<file path="src/rtl/scpu_pkg.sv">
// Shared scpu datapath constants and the IF/ID entry type.
package scpu_pkg;

   localparam int XLEN_DEF = 32;
   localparam logic [XLEN_DEF-1:0] NOP_INST_C = 32'h0000_0013;
   localparam logic [XLEN_DEF-1:0] RESET_PC_C = 32'h0000_0000;

   typedef struct packed {
      logic [XLEN_DEF-1:0] pc;
      logic [XLEN_DEF-1:0] inst;
   } ifid_entry_t;

endpackage

</file>
<file path="src/rtl/ifid_pipe_reg_sat_counter.sv">
// Saturating up-counter used for the IF/ID performance counters.
module sat_counter #(
   parameter int CNT_W = 16
) (
   input  logic             clk,
   input  logic             rst,
   input  logic             inc,
   output logic [CNT_W-1:0] count
);

   always_ff @(posedge clk or negedge rst) begin
      if (!rst) begin
         count <= '0;
      end else if (inc && (count != '1)) begin
         count <= count + 1'b1;
      end
   end

endmodule

</file>
<file path="src/rtl/ifid_pipe_reg.sv">
// IF/ID pipeline register: valid/ready handshake, one-entry skid buffer, flush, NOP bubbles.
// Optional stall/bubble counters are built when IFID_PIPE_REG_PERF_EN is defined.
module ifid_pipe_reg
   import scpu_pkg::*;
#(
   parameter int              XLEN     = XLEN_DEF,
   parameter logic [XLEN-1:0] NOP_INST = XLEN'(NOP_INST_C),
   parameter logic [XLEN-1:0] RESET_PC = XLEN'(RESET_PC_C),
   parameter int              CNT_W    = 16
) (
   input  logic             clk,
   input  logic             rst,
   input  logic             in_valid,
   output logic             in_ready,
   input  logic [XLEN-1:0]  in_pc,
   input  logic [XLEN-1:0]  in_inst,
   input  logic             flush,
   output logic             out_valid,
   input  logic             out_ready,
   output logic [XLEN-1:0]  out_pc,
   output logic [XLEN-1:0]  out_inst,
   output logic [CNT_W-1:0] perf_stall_cnt,
   output logic [CNT_W-1:0] perf_bubble_cnt
);

   logic            m_valid;
   logic [XLEN-1:0] m_pc;
   logic [XLEN-1:0] m_inst;
   logic            s_valid;
   logic [XLEN-1:0] s_pc;
   logic [XLEN-1:0] s_inst;
   logic            accept;
   logic            drain;
   logic            skid_load;

   // in_ready depends only on the skid flop, so ID backpressure never reaches IF combinationally.
   assign in_ready  = ~s_valid;
   assign accept    = in_valid & in_ready;
   assign drain     = ~m_valid | out_ready;
   assign skid_load = ~flush & ~s_valid & accept & ~drain;

   always_ff @(posedge clk or negedge rst) begin
      if (!rst) begin
         m_valid <= 1'b0;
         s_valid <= 1'b0;
         m_pc    <= RESET_PC;
         m_inst  <= NOP_INST;
      end else if (flush) begin
         m_valid <= 1'b0;
         s_valid <= 1'b0;
         m_inst  <= NOP_INST;
      end else if (s_valid) begin
         if (drain) begin
            m_valid <= 1'b1;
            m_pc    <= s_pc;
            m_inst  <= s_inst;
            s_valid <= 1'b0;
         end
      end else if (accept) begin
         if (drain) begin
            m_valid <= 1'b1;
            m_pc    <= in_pc;
            m_inst  <= in_inst;
         end else begin
            s_valid <= 1'b1;
         end
      end else if (drain) begin
         m_valid <= 1'b0;
         m_inst  <= NOP_INST;
      end
   end

   // Skid data is meaningless while s_valid=0, so it needs no reset.
   always_ff @(posedge clk) begin
      if (skid_load) begin
         s_pc   <= in_pc;
         s_inst <= in_inst;
      end
   end

   assign out_valid = m_valid;
   assign out_pc    = m_pc;
   assign out_inst  = m_valid ? m_inst : NOP_INST;

`ifdef IFID_PIPE_REG_PERF_EN
   sat_counter #(.CNT_W(CNT_W)) u_stall_cnt (
      .clk   (clk),
      .rst   (rst),
      .inc   (m_valid & ~out_ready),
      .count (perf_stall_cnt)
   );

   sat_counter #(.CNT_W(CNT_W)) u_bubble_cnt (
      .clk   (clk),
      .rst   (rst),
      .inc   (~m_valid),
      .count (perf_bubble_cnt)
   );
`else
   assign perf_stall_cnt  = '0;
   assign perf_bubble_cnt = '0;
`endif

endmodule

</file>
<file path="config.mk">
export PLATFORM = ihp-sg13g2
export DESIGN_NAME = ifid_pipe_reg
export DESIGN_NICKNAME = d
export VERILOG_FILES = /design/src/rtl/scpu_pkg.sv /design/src/rtl/ifid_pipe_reg_sat_counter.sv /design/src/rtl/ifid_pipe_reg.sv
export SDC_FILE = /design/constraint.sdc
export NUM_CORES = 1
export LEC_CHECK = 0
export BUFFER_PORTS_ARGS = -buffer_cell sg13g2_buf_1
export CORE_MARGIN = 20
export CORE_UTILIZATION = 50
export DETAILED_ROUTE_END_ITERATION = 7
export PLACE_DENSITY_LB_ADDON = 0.08
export SLEW_MARGIN = 10
export SYNTH_ARGS = -nofsm -noshare
export SYNTH_HDL_FRONTEND = slang
export SYNTH_SLANG_ARGS = --single-unit
</file>
<file path="constraint.sdc">
create_clock -name clk -period 3.5 [get_ports clk]
set_clock_uncertainty 0.2 [all_clocks]
set_input_delay 0.525 -clock clk [delete_from_list [all_inputs] [get_ports clk]]
set_output_delay 0.525 -clock clk [all_outputs]
set_load 0.1 [all_outputs]
</file>
=== Word-level counts from Yosys, hierarchy flattened ===
Index checks and enable logic that the tools add are counted.

* Flip-flop bits (word level): 130
* Input port bits: 69
* Word-level logic and storage cells: 39

* Multiplexer cells: 20
* Bitwise gates (word level): 9
* Reduce and logical (&&, ||, !) cells: 4

{| class="wikitable"
|+ Operators with widths
! kind !! number
|-
| $mux W32 || 11
|-
| $mux W1 || 9
|-
| $and A1 B1 Y1 || 4
|-
| $not A1 Y1 || 4
|-
| $reduce_bool A2 Y1 || 2
|-
| $reduce_bool A4 Y1 || 1
|-
| $reduce_and A3 Y1 || 1
|-
| $or A1 B1 Y1 || 1
|}

=== Longest topological paths before layout ===
Gate-level depths: netlist (run 1).

* Depth after elaboration: 6
* Depth in mapped cells: 7
* Mapped depth without buffers: 3

=== Worst setup path after synthesis (run 1) ===
No wires, ideal clock.

* Path kind: register to output
* From: reg m_valid (netlist: out_valid)
* To: out out_inst[0]
* Arrival: 1252 ps
* Data required time: 2775 ps
* Path slack: 1523 ps
* Stages on the path, launching flop included: 4
* Buffers on the path: 2
* Cells stage by stage: dfrbpq_1 > buf_8 > buf_1 > nand2_1

* Longest elaborated chain between the ends: 1

{| class="wikitable"
|+ RTL lines
! what !! RTL line !! RTL
|-
| from (decl) || ifid_pipe_reg.sv:26 || <nowiki>logic m_valid;</nowiki>
|-
| from (signal assigned) || ifid_pipe_reg.sv:44 || <nowiki>m_valid <= 1'b0;</nowiki>
|-
| from (signal assigned) || ifid_pipe_reg.sv:49 || <nowiki>m_valid <= 1'b0;</nowiki>
|-
| from (signal assigned) || ifid_pipe_reg.sv:54 || <nowiki>m_valid <= 1'b1;</nowiki>
|-
| $mux W32 || ifid_pipe_reg.sv:83 || <nowiki>assign out_inst = m_valid ? m_inst : NOP_INST;</nowiki>
|-
| to (decl) || ifid_pipe_reg.sv:21 || <nowiki>output logic [XLEN-1:0] out_inst,</nowiki>
|}

Every way passes these cells.

=== Worst setup path in the final report (run 1) ===
* From: reg m_valid (netlist: out_valid)
* To: out out_inst[31]

Same word-level chain as after synthesis.

==> results.ini, run 1 <==
[layout]
num_antenna_cells=0
area_growth_pct=26.5
multi_input_area_um2=3630
num-fill-cells=1004
fin_nets=808
final_cells=739
final_layout_size_suffix_gt1_share_pct=7.17
regArea_um2=6370

[clock_network]
cts_made_buffers=49
cts_resized=0
path_clk_slew_ns=0.02
cts.sinks=130
clk_latency_ns=0.36
htreeDepth=5
post-cts-setup-buffer-count=0
cts_hold_buf=0
clockBufferDepth=3
cts_tree=built
clockRootBuffer=buf_8

[grt]
grt_pass1_vias=4593
use_metal2_pct=19.6
grt-ovfl-total=0
globalRoutemetal3Util_pct=13.7
grt_use_metal4_pct=0
grt_use_total_pct=8.17
grt_pass1_wl_um=31700
busiest_layer=Metal2
grt_max_degree=17
antenna_found_initial=0

[yosys]
netlist_area_um2=10800
ys_types=20
synthCells=474
synth-seq-cells=130
synth.avg_cell_area_um2=22.7
ys_warn_count=1
seq_area_frac_synth_pct=59.2
synthFlopType=dfrbpq_1

[timing]
fin_crit_ns=2.31
final_hold_viol_count=0
period_share_pct=66.1
tightest_slew_ns=0.445
tns_ns=0
fanout_violations=1
slew_violations=0
rsz0062_at_grt=no
setup_viol=0
max_clock_freq_mhz=432
slew_headroom_pct=82.3

[floorplan]
initial_core_util_pct=51.2
ios=167
tap_cells=0
die_h_um=187
dieArea_um2=34900
rows=38
core-area_um2=21000
die_w_um=187

[detailed_routing]
detail-route-antenna-nets=0
wl_per_cell_um=28.4
drt-initial-drc-count=148
route.detailed.drc=0
drt-total-wl_um=21000
vias_per_cell=5.52
drt_pass1_iterations=4
vias=4076

[place]
gp_congestion=0.560
hpwlAfterDp_um=16400
dp_cells=688
io_buffers=134

[power]
total_power_mw=5.02
peakVddDrop_v=0.00511
swShare_pct=22.0
switchingPower_mw=1.10
p_leak_nw=562
p_per_area_nw_per_um2=369
power.share.sequential_pct=49.0
combPwrFrac_pct=13.4
intPower_mw=3.92
power_frac_clock_pct=37.6

[run_status]
violations=fanout limit
run_status=finished with violations

[job]
timing.max_cap.violations=0

[setup_path]
cp.required_ns=2.77
path_max_fanout=7
cp-start-kind=flop
arrival_ns=1.59
crit_type=reg -> out
endpoint_kind=output pin

[hold_path]
min_path_type=reg -> reg

==> flip-flops by register name, summed over array words and instances (netlist names) <==
| name | flops |
|---|---|
| m_inst | 32 |
| out_pc | 32 |
| s_inst | 32 |
| s_valid | 1 |
| s_pc | 32 |
| out_valid | 1 |
==> cell usage after synthesis (all sizes together) (2+ instances only) <==
cell type,count,share of area (%)
mux2,128,22
and2,29,2.4
nand2,4,0.27
dfrbpq,130,59
nor2,2,0.13
nand3,32,2.7
a22oi,32,3.2
inv,8,0.40
o21ai,33,2.8
nor2b,2,0.20
buf,69,6.6
==> cells by family after synthesis <==
family / share of synthesized area [%]
DFF: 59.2
muxes: 21.6
buffers and inverters: 7.03
and+or+nand+nor: 6.10
AOI/OAI and AO/OA: 6.01
other: 0.135
==> critical path, cell delays in order, from the launching register on <==
cell and delay (ns):
dfrbpq_1 0.24, buf_1 0.18, buf_1 0.17, buf_1 0.17, and2_1 0.11, buf_1 0.35
==> final timing paths <==
| path | from | end | slack, ns | depth (start not counted) |
|---|---|---|---|---|
| max in group asynchronous | rst | m_inst[28] | 2.08 | 4 |
| hold reg to reg | m_inst[24] | m_inst[24] | 0.09 | 2 |
| min in group asynchronous | rst | out_pc[12] | 0.34 | 1 |
| setup reg to reg | s_valid | s_pc[26] | 1.43 | 7 |
| setup / recovery | out_valid | out_inst[31] | 1.19 | 5 |
| hold / removal | m_inst[24] | m_inst[24] | 0.09 | 2 |
==> cell usage in the layout (no fill, tap or decap) <==
| cell type | synthesis | routed |
|---|---|---|
| a22oi_1 | 32 | 32 |
| and3_2 | 1 | 1 |
| buf_8 | 12 | 33 |
| tielo | 1 | 32 |
| nand3_1 | 32 | 32 |
| nand2_1 | 4 | 4 |
| buf_16 | 0 | 16 |
| nor3_2 | 1 | 1 |
| nor2b_2 | 1 | 1 |
| nor2_1 | 2 | 2 |
| mux2_1 | 128 | 128 |
| tiehi | 1 | 64 |
| or2_1 | 1 | 1 |
| buf_2 | 5 | 1 |
| and2_1 | 29 | 29 |
| buf_1 | 51 | 188 |
| nor2b_1 | 1 | 1 |
| dfrbpq_1 | 130 | 130 |
| o21ai_1 | 33 | 33 |
| inv_1 | 8 | 10 |
==> metal layers <==
layer / wire length (um) / vias to the layer above / part of all wire [%]
Metal5: 5 / - / 0.024
Metal1: - / 2195 / -
Metal4: 502 / 2 / 2.4
Metal3: 9770 / 58 / 47
Metal2: 10700 / 1821 / 51
==> final cells by class <==
class                           count  share of cell area (%)
Sequential cell                   130                    46.7
Multi-Input combinational cell    265                    26.6
Clock buffer                       49                    11.0
Timing Repair Buffer              189                    10.1
Tie cell                           96                    5.11
Inverter                            8                   0.320
Clock inverter                      2                  0.0799
==> per-stage QoR <==
stage	hold WS [ns]	setup WS [ns]	cell area [um2]	utilization (%)
6_report	0.0929	1.19	13600	64.8
5_1_grt	0.110	1.06	13600	64.8
4_1_cts	0.0934	1.14	13600	64.8
3_5_place_dp	0.0815	1.20	12100	57.6
3_3_place_gp	0.0766	1.31	12100	57.6
2_1_floorplan	0.0668	1.52	11400	-
==> power by group through the flow <==
stage	registers, mW	logic (mW)	clock network, mW
after CTS	2.46	0.679	1.91
after global routing	2.48	0.718	1.98
final	2.46	0.675	1.89
after floorplan	2.69	0.329	0
after global placement	2.47	0.669	0
after detailed placement	2.48	0.675	0
No activity file was read; power rests on OpenSTA's default activity.
==> run 2: changes to the inputs <==
--- a/config.mk
+++ b/config.mk
@@ -7,7 +7,7 @@
 export LEC_CHECK = 0
 export BUFFER_PORTS_ARGS = -buffer_cell sg13g2_buf_1
 export CORE_MARGIN = 20
-export CORE_UTILIZATION = 50
+export CORE_UTILIZATION = 48
 export DETAILED_ROUTE_END_ITERATION = 7
 export PLACE_DENSITY_LB_ADDON = 0.08
 export SLEW_MARGIN = 10
==> constraint.sdc (replaced) <==
create_clock -name clk -period 2 [get_ports clk]
set_clock_uncertainty 0.2 [all_clocks]
set_input_delay 0.3 -clock clk [delete_from_list [all_inputs] [get_ports clk]]
set_output_delay 0.3 -clock clk [all_outputs]
set_load 0.1 [all_outputs]
==> results.ini, run 2 (synthesized netlist as in run 1, its figures left out) <==
[floorplan]
rows=38  ; unchanged
tap_cells=0  ; unchanged
ios=167  ; unchanged
die_w_um=190  ; +1.6%
dieArea_um2=36000  ; +3.3%
core-area_um2=21400  ; +2.0%
die_h_um=190  ; +1.6%
initial_core_util_pct=50.2  ; -0.99 points

[grt]
grt_use_total_pct=8.51  ; +0.34 points
grt-ovfl-total=0  ; unchanged
antenna_found_initial=0  ; unchanged
grt_pass1_wl_um=34700  ; +9.6%
grt_pass1_vias=4996  ; +8.8%
grt_max_degree=17  ; unchanged

[timing]
fin_crit_ns=1.88
max_clock_freq_mhz=532
period_share_pct=94.0
final_hold_viol_count=0  ; unchanged
rsz0062_at_grt=no
slew_headroom_pct=82.5  ; +0.22 points
tns_ns=0  ; unchanged
setup_viol=0  ; unchanged
fanout_violations=1  ; unchanged
slew_violations=0  ; unchanged
timing.final.ws_setup_ns=0.120  ; -1.07 ns
tightest_slew_ns=0.439  ; -0.00563 ns

[setup_path]
path_max_fanout=8  ; +1
r2r_slack_ns=0.36  ; -1.07 ns
crit_type=reg -> out
cp_common_cell=buf_1
slowest_delay_ns=0.34  ; about the same
cp-start-kind=flop
arrival_ns=1.38  ; -0.21 ns
cp.required_ns=1.50  ; -1.27 ns
endpoint_kind=output pin
crit_slowest_cell=buf_1
crit_chain=buf_2, buf_1, and2_1, buf_1

[detailed_routing]
detail-route-antenna-nets=0  ; unchanged
drt-initial-drc-count=199  ; +34%
vias=4477  ; +9.8%
route.detailed.drc=0  ; unchanged
drt-total-wl_um=22200  ; +6.1%
wl_per_cell_um=27.2  ; -4.1%
drt_pass1_iterations=4  ; unchanged
vias_per_cell=5.47  ; -0.77%

[power]
p_leak_nw=533  ; -5.2%
p_per_area_nw_per_um2=596  ; +62%
peakVddDrop_v=0.00852  ; +67%

[clock_network]
cts_tree=built
cts_made_buffers=49  ; unchanged
htreeDepth=5  ; unchanged
path_clk_slew_ns=0.02  ; about the same
cts.sinks=130  ; unchanged
clockBufferDepth=3  ; unchanged
post-cts-setup-buffer-count=0  ; unchanged
clk_latency_ns=0.37  ; about the same
clockRootBuffer=buf_8

[layout]
layout_commonest_cell=buf_1
fin_nets=887  ; +9.8%
area_growth_pct=38.8
layout_common_cells=buf_1, dfrbpq_1, mux2_1
num-fill-cells=961  ; -4.3%
final_layout_size_suffix_gt1_share_pct=11.0  ; +3.8 points
num_antenna_cells=0  ; unchanged

[place]
place_ws_ns=0.331  ; -0.869 ns
io_buffers=134  ; unchanged
hpwlAfterDp_um=16500  ; +0.62%
gp_congestion=0.541  ; -3.3%

[run_status]
violations=fanout limit
run_status=finished with violations

[hold_path]
min_path_type=reg -> reg

[job]
timing.max_cap.violations=0  ; unchanged

-- run 2: changes by cell type in the layout (fill, tap and decap cells not counted), sizes merged --
cell / change
buf: +12
dlygate4sd3: +67
-- run 2: worst max-delay path, delay by kind of cell, from the launching register on --
kind / cells / cell delay (ns)
flip-flops: 1 / 0.25
buffers and inverters: 3 / 0.64
AND/OR/NAND/NOR: 1 / 0.12
-- run 2: where the power goes --
| part | switching (mW) | internal [mW] | total, mW |
|---|---|---|---|
| clock | 0.943 | 2.37 | 3.31 |
| sequential | 0.164 | 4.15 | 4.31 |
| combinational | 0.858 | 0.431 | 1.29 |
| total | 1.96 | 6.95 | 8.91 |
-- run 2: timing repair --
action                                  4_1_cts  5_1_grt
hold endpoints to repair                     98        0
gates resized for setup                      10        7
hold buffers                                 67        0
endpoints found under the setup margin       10       18
-- run 2: worst paths after layout --
| check | startpoint | end | depth (start not counted) |
|---|---|---|---|
| max reg2reg | out_valid | out_valid | 6 |
| min in group asynchronous | rst | out_pc[27] | 1 |
| min reg2reg | m_inst[20] | m_inst[20] | 2 |
| max in group asynchronous | rst | m_inst[26] | 2 |
| min | m_inst[20] | m_inst[20] | 2 |
| max | out_valid | out_inst[6] | 4 |
-- run 2: final cells by class --
cell class                 instances  area (um2)  area share [%]
inverter                           8        43.5           0.291
timing repair buffer             268        2690            18.0
multi-input combinational        265        3630            24.3
tie                               96         697            4.66
sequential                       130        6370            42.6
clock buffer                      49        1500            10.1
clock inverter                     2        10.9          0.0729
-- run 2: through the flow --
step                std cells  utilization [%]  area [um2]  total power [mW]  hold WS, ns
finish                    818             69.7       14900              8.91       0.0888
global route              818             69.7       14900              9.19        0.106
CTS                       818             69.6       14900              8.94       0.0905
detailed placement        700             57.3       12300              5.53       0.0833
global placement          699             57.3       12300              5.51       0.0827
floorplan                 568                -       11400              5.29       0.0668
-- run 2: metal layers --
metal	up-vias	global-route usage, %	wire [um]
Metal5	-	0	13
Metal4	4	0.0247	290
Metal3	78	13.5	9880
Metal2	2049	21.3	12100
Metal1	2346	-	-
==> run 3: changes to the inputs <==
--- a/config.mk
+++ b/config.mk
@@ -5,11 +5,14 @@
 export SDC_FILE = /design/constraint.sdc
 export NUM_CORES = 1
 export LEC_CHECK = 0
-export BUFFER_PORTS_ARGS = -buffer_cell sg13g2_buf_1
+export CELL_PAD_IN_SITES_DETAIL_PLACEMENT = 1
+export CELL_PAD_IN_SITES_GLOBAL_PLACEMENT = 2
 export CORE_MARGIN = 20
-export CORE_UTILIZATION = 48
+export CORE_UTILIZATION = 39
 export DETAILED_ROUTE_END_ITERATION = 7
+export DONT_BUFFER_PORTS = 1
 export PLACE_DENSITY_LB_ADDON = 0.08
+export SETUP_SLACK_MARGIN = 0.05
 export SLEW_MARGIN = 10
 export SYNTH_ARGS = -nofsm -noshare
 export SYNTH_HDL_FRONTEND = slang
==> results.ini, run 3 (synthesized netlist as in run 1, its figures left out) <==
[run_status]
run_status=finished with violations
violations=fanout limit

[clock_network]
cts_made_buffers=49  ; unchanged
clockRootBuffer=buf_8
clk_latency_ns=0.37  ; about the same
cts_tree=built
cts.sinks=130  ; unchanged
post-cts-setup-buffer-count=0  ; unchanged
clockBufferDepth=3  ; unchanged
path_clk_slew_ns=0.02  ; about the same
htreeDepth=5  ; unchanged

[hold_path]
min_path_type=in -> reg
min_to=m_inst[21]
whs_path_depth=3  ; +1
hp-start=in_valid

[grt]
antenna_found_initial=0  ; unchanged
grt_use_total_pct=7.10  ; -1.4 points
busiest_layer=Metal2
grt_pass1_vias=4589  ; -8.1%
grt_use_metal4_pct=0.0106  ; -0.014 points
globalRoutemetal3Util_pct=11.4  ; -2.1 points
use_metal2_pct=17.6  ; -3.7 points
grt-ovfl-total=0  ; unchanged
grt_pass1_wl_um=33500  ; -3.6%
grt_max_degree=67  ; +50

[timing]
tightest_slew_ns=0.488  ; +0.0486 ns
period_share_pct=91.1  ; -2.9 points
slew_headroom_pct=80.6  ; -1.9 points
rsz0062_at_grt=no
fin_crit_ns=1.82  ; -0.0575 ns
tns_ns=0  ; unchanged
slew_violations=0  ; unchanged
max_clock_freq_mhz=549  ; +3.2%
setup_viol=0  ; unchanged
fanout_violations=3  ; +2
final_hold_viol_count=0  ; unchanged

[setup_path]
path_max_fanout=8  ; unchanged
worstReg2RegStart=s_valid
reg2reg_depth=5  ; -1
endpoint_kind=output pin
crit_slowest_cell=and2_1
crit_type=reg -> out
r2r_slack_ns=0.39  ; +0.03 ns
cp_common_cell=buf_1
slowest_delay_ns=0.40  ; +0.06 ns
cp-start-kind=flop
r2r-end=out_pc[17]
arrival_ns=1.32  ; -0.06 ns
cp.required_ns=1.50  ; about the same
crit_chain=buf_1, buf_1, and2_1

[detailed_routing]
wl_metal2_um=12400  ; +2.5%
routed-wl-metal3_um=10100  ; +1.8%
drt_pass1_iterations=4  ; unchanged
vias_per_cell=5.71  ; +4.3%
vias=3915  ; -13%
route.detailed.drc=0  ; unchanged
drt-total-wl_um=22500  ; +1.1%
metal4WireLength_um=56  ; -81%
detail-route-antenna-nets=0  ; unchanged
wl_per_cell_um=32.8  ; +20%
drt-initial-drc-count=102  ; -49%

[layout]
num_antenna_cells=0  ; unchanged
final_layout_size_suffix_gt1_share_pct=11.1  ; +0.076 points
fin_nets=755  ; -15%
regArea_um2=6370  ; unchanged
layout_common_cells=dfrbpq_1, mux2_1, dlygate4sd3_1
num-fill-cells=1611  ; +68%
layout_commonest_cell=dfrbpq_1
fin_util_pct=52.5  ; -17 points
area_growth_pct=31.2
multi_input_area_um2=3630  ; about the same

[power]
peakVddDrop_v=0.00440  ; -48%
p_leak_nw=868  ; +63%
p_per_area_nw_per_um2=626  ; +5.0%

[floorplan]
dieArea_um2=42500  ; +18%
rows=43  ; +13%
initial_core_util_pct=40.0  ; -10 points
tap_cells=0  ; unchanged
die_w_um=206  ; +8.6%
die_h_um=206  ; +8.6%
ios=167  ; unchanged
core-area_um2=26900  ; +26%

[job]
timing.max_cap.violations=0  ; unchanged

[place]
gp_congestion=0.549  ; +1.6%
hpwlAfterDp_um=16600  ; +0.43%
io_buffers=0  ; -100%

run 3: cell count changes in the layout (fill, tap and decap cells not counted), sizes merged:
| cell | change |
|---|---|
| buf | -135 |
| dlygate4sd3 | +3 |
run 3: worst max-delay path by stage:
stage,endpoint,from,slack [ns]
detailed placement,s_pc[15],in_valid,0.30
floorplan,out_inst[0],out_valid,0.25
finish,out_inst[20],out_valid,0.18
CTS,in_ready,s_valid,0.08
global placement,out_pc[17],s_valid,0.35
global route,out_inst[18],out_valid,0.04
run 3: cell type report:
type | instances | area share, %
Multi-Input combinational cell | 265 | 25.7
Inverter | 8 | 0.321
Sequential cell | 130 | 45.1
Tie cell | 96 | 4.93
Clock buffer | 49 | 10.7
Clock inverter | 2 | 0.0771
Timing Repair Buffer | 136 | 13.2
run 3: timing repair:
action                     CTS  global route
hold endpoints to repair   196            38
resized for setup            0             3
hold buffers                68             4
setup endpoints to repair    0             3
run 3: through the flow:
| stage | instance area [um2] | cells | total power, mW | hold WS, ns | setup WS (ns) |
|---|---|---|---|---|---|
| floorplan | 11400 | 568 | 5.29 | 0.0668 | 0.248 |
| global placement | 11400 | 563 | 5.40 | 0.0791 | 0.348 |
| detailed placement | 11400 | 563 | 5.42 | 0.0818 | 0.300 |
| CTS | 14000 | 682 | 8.87 | -0.162 | 0.0803 |
| global route | 14100 | 686 | 9.13 | 0.0295 | 0.0415 |
| finish | 14100 | 686 | 8.84 | 0.0328 | 0.177 |
run 3: critical path: cells and delay by family (launching register included):
| family | cells | cell delay, ns |
|---|---|---|
| flip-flops | 1 | 0.21 |
| buffers and inverters | 2 | 0.35 |
| AND/OR/NAND/NOR | 1 | 0.40 |
run 3: routing by layer:
layer	vias up	part of all wire, %
Metal2	1819	55
Metal4	0	0.25
Metal1	2084	-
Metal3	12	45
Metal5	-	0
run 3: power by group:
group / switching (mW) / internal, mW
clock: 0.952 / 2.37
combinational: 0.384 / 0.379
sequential: 0.610 / 4.15
total: 1.95 / 6.89
